$ cat src/rtl/dbus_split.sv
// Routes one load/store requester to data memory (port 0) or MMIO (port 1), one transaction at a time.
// Define DBUS_SPLIT_ERR_EN to flag addresses outside both regions as decode errors instead of sending them to port 0.
module dbus_split #(
  parameter logic [31:0] MMIO_BASE = 32'h1000_0000,
  parameter logic [31:0] MMIO_MASK = 32'hF000_0000,
  parameter logic [31:0] MEM_SIZE  = 32'h0001_0000
) (
  input  logic        clk,
  input  logic        rst_n,
  input  logic        up_req_valid,
  output logic        up_req_ready,
  input  logic [31:0] up_addr,
  input  logic [31:0] up_wdata,
  input  logic        up_we,
  input  logic [3:0]  up_be,
  output logic        up_rsp_valid,
  output logic [31:0] up_rsp_rdata,
  output logic        up_rsp_err,
  output logic        d0_req_valid,
  input  logic        d0_req_ready,
  output logic [31:0] d0_addr,
  output logic [31:0] d0_wdata,
  output logic        d0_we,
  output logic [3:0]  d0_be,
  input  logic        d0_rsp_valid,
  input  logic [31:0] d0_rsp_rdata,
  output logic        d1_req_valid,
  input  logic        d1_req_ready,
  output logic [31:0] d1_addr,
  output logic [31:0] d1_wdata,
  output logic        d1_we,
  output logic [3:0]  d1_be,
  input  logic        d1_rsp_valid,
  input  logic [31:0] d1_rsp_rdata
);

`ifdef DBUS_SPLIT_ERR_EN
  localparam logic ERR_EN = 1'b1;
`else
  localparam logic ERR_EN = 1'b0;
`endif

  typedef enum logic [1:0] {S_IDLE, S_SEND, S_WAIT} state_t;

  state_t      state_q, state_d;
  logic [31:0] addr_q, addr_d;
  logic [31:0] wdata_q, wdata_d;
  logic        we_q, we_d;
  logic [3:0]  be_q, be_d;
  logic        sel_q, sel_d;
  logic        bypass_q, bypass_d;
  logic        rsp_valid_q, rsp_valid_d;
  logic [31:0] rdata_q, rdata_d;
  logic        err_q, err_d;

  logic is_mmio;
  logic dec_err;
  logic sel_req_ready;
  logic sel_rsp_valid;
  logic [31:0] sel_rsp_rdata;

  assign is_mmio = (up_addr & MMIO_MASK) == MMIO_BASE;
  assign dec_err = ERR_EN && !is_mmio && (up_addr >= MEM_SIZE);

  // Only the selected port's handshake/response is ever looked at; the other port is ignored.
  assign sel_req_ready = sel_q ? d1_req_ready : d0_req_ready;
  assign sel_rsp_valid = sel_q ? d1_rsp_valid : d0_rsp_valid;
  assign sel_rsp_rdata = sel_q ? d1_rsp_rdata : d0_rsp_rdata;

  assign up_req_ready = (state_q == S_IDLE);
  assign up_rsp_valid = rsp_valid_q;
  assign up_rsp_rdata = rdata_q;
  assign up_rsp_err   = err_q;

  always_comb begin
    state_d     = state_q;
    addr_d      = addr_q;
    wdata_d     = wdata_q;
    we_d        = we_q;
    be_d        = be_q;
    sel_d       = sel_q;
    bypass_d    = bypass_q;
    rsp_valid_d = 1'b0;
    rdata_d     = rdata_q;
    err_d       = 1'b0;
    case (state_q)
      S_IDLE: begin
        if (up_req_valid) begin
          addr_d   = up_addr;
          wdata_d  = up_wdata;
          we_d     = up_we;
          be_d     = up_be;
          sel_d    = is_mmio;
          bypass_d = dec_err;
          // A decode error skips the downstream request and completes straight from WAIT.
          state_d  = dec_err ? S_WAIT : S_SEND;
        end
      end
      S_SEND: begin
        if (sel_req_ready) begin
          state_d = S_WAIT;
        end
      end
      S_WAIT: begin
        if (bypass_q) begin
          state_d     = S_IDLE;
          rsp_valid_d = 1'b1;
          rdata_d     = 32'h0;
          err_d       = 1'b1;
        end else if (sel_rsp_valid) begin
          state_d     = S_IDLE;
          rsp_valid_d = 1'b1;
          rdata_d     = we_q ? 32'h0 : sel_rsp_rdata;
        end
      end
      default: state_d = S_IDLE;
    endcase
  end

  always_ff @(posedge clk or negedge rst_n) begin
    if (!rst_n) begin
      state_q     <= S_IDLE;
      addr_q      <= 32'h0;
      wdata_q     <= 32'h0;
      we_q        <= 1'b0;
      be_q        <= 4'h0;
      sel_q       <= 1'b0;
      bypass_q    <= 1'b0;
      rsp_valid_q <= 1'b0;
      rdata_q     <= 32'h0;
      err_q       <= 1'b0;
    end else begin
      state_q     <= state_d;
      addr_q      <= addr_d;
      wdata_q     <= wdata_d;
      we_q        <= we_d;
      be_q        <= be_d;
      sel_q       <= sel_d;
      bypass_q    <= bypass_d;
      rsp_valid_q <= rsp_valid_d;
      rdata_q     <= rdata_d;
      err_q       <= err_d;
    end
  end

  // Downstream fields are driven only while a request is being offered, and only on the selected port.
  always_comb begin
    d0_req_valid = 1'b0;
    d0_addr      = 32'h0;
    d0_wdata     = 32'h0;
    d0_we        = 1'b0;
    d0_be        = 4'h0;
    d1_req_valid = 1'b0;
    d1_addr      = 32'h0;
    d1_wdata     = 32'h0;
    d1_we        = 1'b0;
    d1_be        = 4'h0;
    if (state_q == S_SEND) begin
      if (sel_q) begin
        d1_req_valid = 1'b1;
        d1_addr      = addr_q;
        d1_wdata     = wdata_q;
        d1_we        = we_q;
        d1_be        = be_q;
      end else begin
        d0_req_valid = 1'b1;
        d0_addr      = addr_q;
        d0_wdata     = wdata_q;
        d0_we        = we_q;
        d0_be        = be_q;
      end
    end
  end

endmodule

$ cat config.mk
export PLATFORM = ihp-sg13g2
export DESIGN_NAME = dbus_split
export DESIGN_NICKNAME = d
export VERILOG_FILES = /design/src/rtl/dbus_split.sv
export SDC_FILE = /design/constraint.sdc
export NUM_CORES = 1
export LEC_CHECK = 0
export ABC_CLOCK_PERIOD_IN_PS = 1200
export BUFFER_PORTS_ARGS = -buffer_cell sg13g2_buf_2
export CORE_MARGIN = 17
export CORE_UTILIZATION = 40
export DETAILED_ROUTE_END_ITERATION = 16
export GPL_TIMING_DRIVEN = 0
export PLACE_DENSITY = 0.68
export SLEW_MARGIN = 0
export SYNTH_ARGS = -nofsm -noshare
export SYNTH_HDL_FRONTEND = slang
export SYNTH_SLANG_ARGS = --single-unit
$ cat constraint.sdc
create_clock -name clk -period 1.2 [get_ports clk]
set_clock_uncertainty 0.1 [all_clocks]
set_input_delay 0.12 -clock clk [delete_from_list [all_inputs] [get_ports clk]]
set_output_delay 0.12 -clock clk [all_outputs]
set_load 0.02 [all_outputs]
# == Yosys cells after proc, flatten, opt, wreduce, memory -nomap -nowiden ==
# Cells that the tools add are included.
# totals
regBits,105
output_inout_bits,175
# classes
n_eq_ne,6
n_mux,31
reduce_logical,4
# ops
operator,count
two-way mux 32 bit,11
two-way mux 4 bit,4
two-way mux 1 bit,12
two-way mux 2 bit,3
inequality test 2 bit (second input constant),3
one-hot mux 2 bit (3 select lines),1
equality test 4 x 1 -> 1 bit (second input constant),1
AND reduction 2 bit,2
AND reduction 3 bit,1
equality test 2 x 1 -> 1 bit (second input constant),1
equality test 2 bit (second input constant),1
zero test 2 bit,1

# == Depth between registers and ports, before layout ==
# logic_depth
depth_word,3
ltp_mapped,6
ltp_nobuf,3

# == Worst setup path before layout ==
# OpenSTA, ideal clock, no wires.
# synth_path
path_type,flip-flop to flip-flop
start,register sel_q
end,"register rdata_q[10], in the netlist up_rsp_rdata[10]"
setup_time_ps,122
arrival_time_ps,776
path_slack_ps,202
path_stages_with_launch,7
n_path_buf,3
path_cell_list,dfrbpq_1 buf_8 mux2_2 nand2_2 buf_8 buf_16 mux2_1
# synth_via
elab_chain_cells,3
elab_cells_between_ends,5
# synth_rtl
item,line,text
from (decl),50,"logic sel_q, sel_d;"
from (signal assigned),138,sel_q <= sel_d;
two-way mux 32 bit,68,assign sel_rsp_rdata = sel_q ? d1_rsp_rdata : d0_rsp_rdata;
two-way mux 32 bit,113,rdata_d = we_q ? 32'h0 : sel_rsp_rdata;
two-way mux 32 bit,110,end else if (sel_rsp_valid) begin
to (signal assigned),141,rdata_q <= rdata_d;
to (decl),53,"logic [31:0] rdata_q, rdata_d;"
# Parallel ways exist; a longest one is shown, timed or not. The select of a mux whose other input is x is not followed.
# A chain may end at the register's enable or synchronous reset.

# == Worst setup path after layout ==
# layout_path
start,register state_q[0]
end,output port d0_wdata[9]
# layout_via
elab_chain_cells,2
# layout_rtl
item,line,text
from (decl),45,"state_t state_q, state_d;"
from (signal assigned),133,state_q <= state_d;
equality test 2 x 1 -> 1 bit,158,if (state_q == S_SEND) begin
two-way mux 32 bit,158,
to (decl),22,"output logic [31:0] d0_wdata,"
# Every way passes these cells.

==> results.txt <==
- The clock passes through at most 2 buffers.
- XOR/XNOR Fraction of Synth Area: 0%
- Largest fanout on the critical path: 8
- Endpoint required time on the critical path: 0.98 ns
- By area the synthesized netlist is led by dfrbpq_1 (51%), mux2_1 (19%), and2_1 (13%), buf_8 (4.5%), a21oi_1 (2.9%).
- Port Buf Inserts: 313
- TritonCTS built the clock tree.
* # nets final: 1121
- Worst setup path class: reg2out
* Worst vdd rail ir drop: 27.8 mV
- Tightest Pin Transition: 0.244 ns
* Routed WL per cell: 33.6 um
* Fill cells: 923
- In this run the clock root is driven by a buf_8.
* DIE AREA: 0.0370 sq mm
- STA puts the critical path data arrival time at 1.25 ns.
- Diode insertion count for antenna repair: 0
* First-pass iteration count of the detailed router: 4
- Detailed placement ended at an HPWL of 22600 um.
- Combined flip-flop and latch cell area: 0.00515 sq mm
- Tap insertion was completed with 0 tapcells.
- RSZ-0062 raised after global routing: true
- The checks that failed: fanout limit, setup timing.
- Timing would allow up to 0.682 GHz.
- The largest total area in the synthesized netlist belongs to dfrbpq_1.
* Number of violations of the max-capacitance limit: 0
- The routed layout has 5469 vias.
- Vias in the first global route: 5686
* Library cell contributing the largest single delay on the critical path: dfrbpq_2
- Critical path capture point type: primary output
* Instance count after placement with tap cells included: 862
- Die width: 192 um
- Worst-path clk slew: 0.03 ns
- The cell that appears most often on the critical path is buf_16.
* Number of max-fanout violations in the final report: 1
- Average cell area after synthesis: 20.1 sq um
* Largest delay share family, worst path: buffers and inverters
- After technology mapping, the gate count stands at 500.
* Number of synthesis warnings: 1
* Compound-cell area share of the yosys netlist: 3.02%
* Clock latency at the later pin of the worst-skew pair: 0.30 ns
- Total count of hold-check failures in the final report: 0
- Initial Utilization: 41.0%
- Headroom to the max-slew limit: 90.3%
- Clock tree synthesis inserted a total of 17 buffers.
- Pre-CTS setup slack: -0.203 ns
- In the post-route analysis, the smallest setup slack over all paths is -0.267 ns.
* Number of setup violations in the final report: 145
- Area of combinational cells with multiple inputs: 0.00413 sq mm
- Routability-driven placement finished with a final weighted congestion of 0.605.
- Total buffers and inverters traversed by the critical path: 5
* Main combinational cell family by area after synthesis: multiplexers
- Final Slew Violations: 0
- Standby leakage power: 673 nW
- The synthesized design devotes to its leading area cell type 51.3% of total area.
- After detailed routing, the number of vias per cell comes to 5.55.
- In this run the power density over the cells is 1120 mW/mm^2.
* Share of synthesized cell area in and, or, nand and nor gates: 18.7%
- #FFs+latches synth: 105
- Wire length of the first global-routing pass: 44200 um
- Total number of placement rows: 41
* Distinct cells, synth: 21
* Type of element launching the critical path: flip-flop
* Fin crit share: 122%
- Top cell types by occurrence after synthesis: and2_1 (139), dfrbpq_1 (105), mux2_1 (104), nand2_1 (33)
* Outcome: finished, violations left
* Chip Height: 192 um
- Utilization after layout: 73.2%
- GRT Resource Usage Total: 10.6%
- Summing every instance area after synthesis gives 0.0100 sq mm.
- Synthesized net count: 640
- Hold WS: 0.0154 ns
- CTS saw 105 sinks.
* Filler-free cell count of the finished design: 986
- The H-tree was split into 4 levels.
- The routed design has 33100 um of wire.
- Global routing finished with a remaining overflow of 0.
- For this design the top-level I/O count stands at 315.
- Number of antenna violations at the first check in global routing: 0
- Max incr delay on CP: 0.18 ns
* Min-Delay Path Class: in2reg
- In this run the remaining antenna-violating nets after routing total 0.
- Sequential elements use 51.3% of the synthesized area.
- Of the post-synthesis cell area, the part taken by muxes is 19.0%.
- In this run, the number of DRC markers left after iteration 0 of detailed routing was 310.
- In the routed design, unresolved DRC markers number 0.
* Cell chain of the critical path: nor2b_2 > nor2b_2 > buf_8 > buf_16 > buf_16 > buf_16 > and2_2 > buf_8
- Most frequent cell after synthesis: and2_1
- Compared with the post-synthesis result, the final layout area differs by 78.6%.
- The most used flip-flop cell after synthesis is dfrbpq_1.
- Share of final-layout standard cells stronger than drive strength 1: 44.2%
* Largest net degree at the start of global routing: 17
- Core Area: 0.0245 sq mm
- Time the final worst path needs with I/O delays and setup: 1.47 ns
final cells by class:
class / count / share of cell area (%)
Timing Repair Buffer: 466 / 38.3
Sequential cell: 105 / 28.7
Multi-Input combinational cell: 350 / 23.0
Buffer: 37 / 5.43
Clock buffer: 17 / 4.18
Clock inverter: 7 / 0.213
Inverter: 3 / 0.0911
Tie cell: 1 / 0.0405
power breakdown:
part	switching [W]	internal (W)
sequential	0.000806	0.00706
combinational	0.00362	0.00560
clock	0.00104	0.00201
total	0.00547	0.0147
per-stage QoR:
stage / total power, W / TNS, ns / cell area, sq um
final: 0.0201 / -29.04 / 17900
after global routing: 0.0209 / -44.25 / 17900
after CTS: 0.0186 / -31.59 / 16400
after detailed placement: 0.0142 / -17.12 / 13200
after global placement: 0.0139 / -53.21 / 12900
after floorplan: 0.0118 / 0 / 10000
logic make-up after synthesis:
group | Yosys count
other cells | 1
buf+inv | 44
mux | 105
simple gates | 212
compound gates | 33
flops | 105
path summary, 6_finish.rpt:
check / cells after the start / slack [ns] / from / end
worst max-delay path: 8 / -0.27 / state_q[0] / d0_wdata[9]
worst min-delay path: 4 / 0.02 / d1_rsp_rdata[1] / up_rsp_rdata[1]
worst max register to register: 8 / 0 / sel_q / up_rsp_rdata[21]
worst min register to register: 1 / 0.20 / state_q[1] / state_q[0]
max in group asynchronous: 5 / 0.22 / rst_n / addr_q[12]
min in group asynchronous: 2 / 0.06 / rst_n / addr_q[27]
state kept, by name (all words and copies together), names as in the netlist:
signal	flops
state_q	2
sel_q	1
we_q	1
be_q	4
wdata_q	32
addr_q	32
up_rsp_rdata	32
up_rsp_valid	1
worst min-delay path, delay by kind of cell:
family	cells	cell delay, ns
compound gates	1	0.05
buf+inv	1	0.06
mux	1	0.11
simple gates	1	0.03
what timing repair did:
| item | CTS | global route |
|---|---|---|
| hold buffers | 77 | 0 |
| setup buffers | 10 | 15 |
| setup endpoints to repair | 220 | 224 |
| gates cloned | 0 | 0 |
| hold endpoints to repair | 76 | 0 |
| resized for setup | 113 | 133 |
| pin swaps | 4 | 1 |
per-layer routing:
layer	share of wire, %	routed length (um)	GRT usage (%)	up-vias
Metal2	58	19300	28.1	2627
Metal3	39	12800	15.6	156
Metal4	3.2	1050	0.0240	0
Metal5	0	0	0	-
Metal1	-	-	-	2686
cells in the final DEF, fill, tap and decap left out:
master / n
nor2b_2: 2
and2_1: 119
mux2_2: 1
buf_1: 35
nand2_2: 1
a21o_1: 1
dfrbpq_2: 2
buf_4: 19
tielo: 1
nor2_1: 1
inv_1: 10
buf_2: 240
nor2_2: 1
and2_2: 20
dlygate4sd3_1: 77
buf_8: 98
a21oi_1: 31
dfrbpq_1: 103
a21oi_2: 1
mux2_1: 104
buf_16: 51
nor4_1: 1
nor2b_1: 2
nand2b_1: 32
nand2_1: 33
No activity file was read; power rests on OpenSTA's default activity.
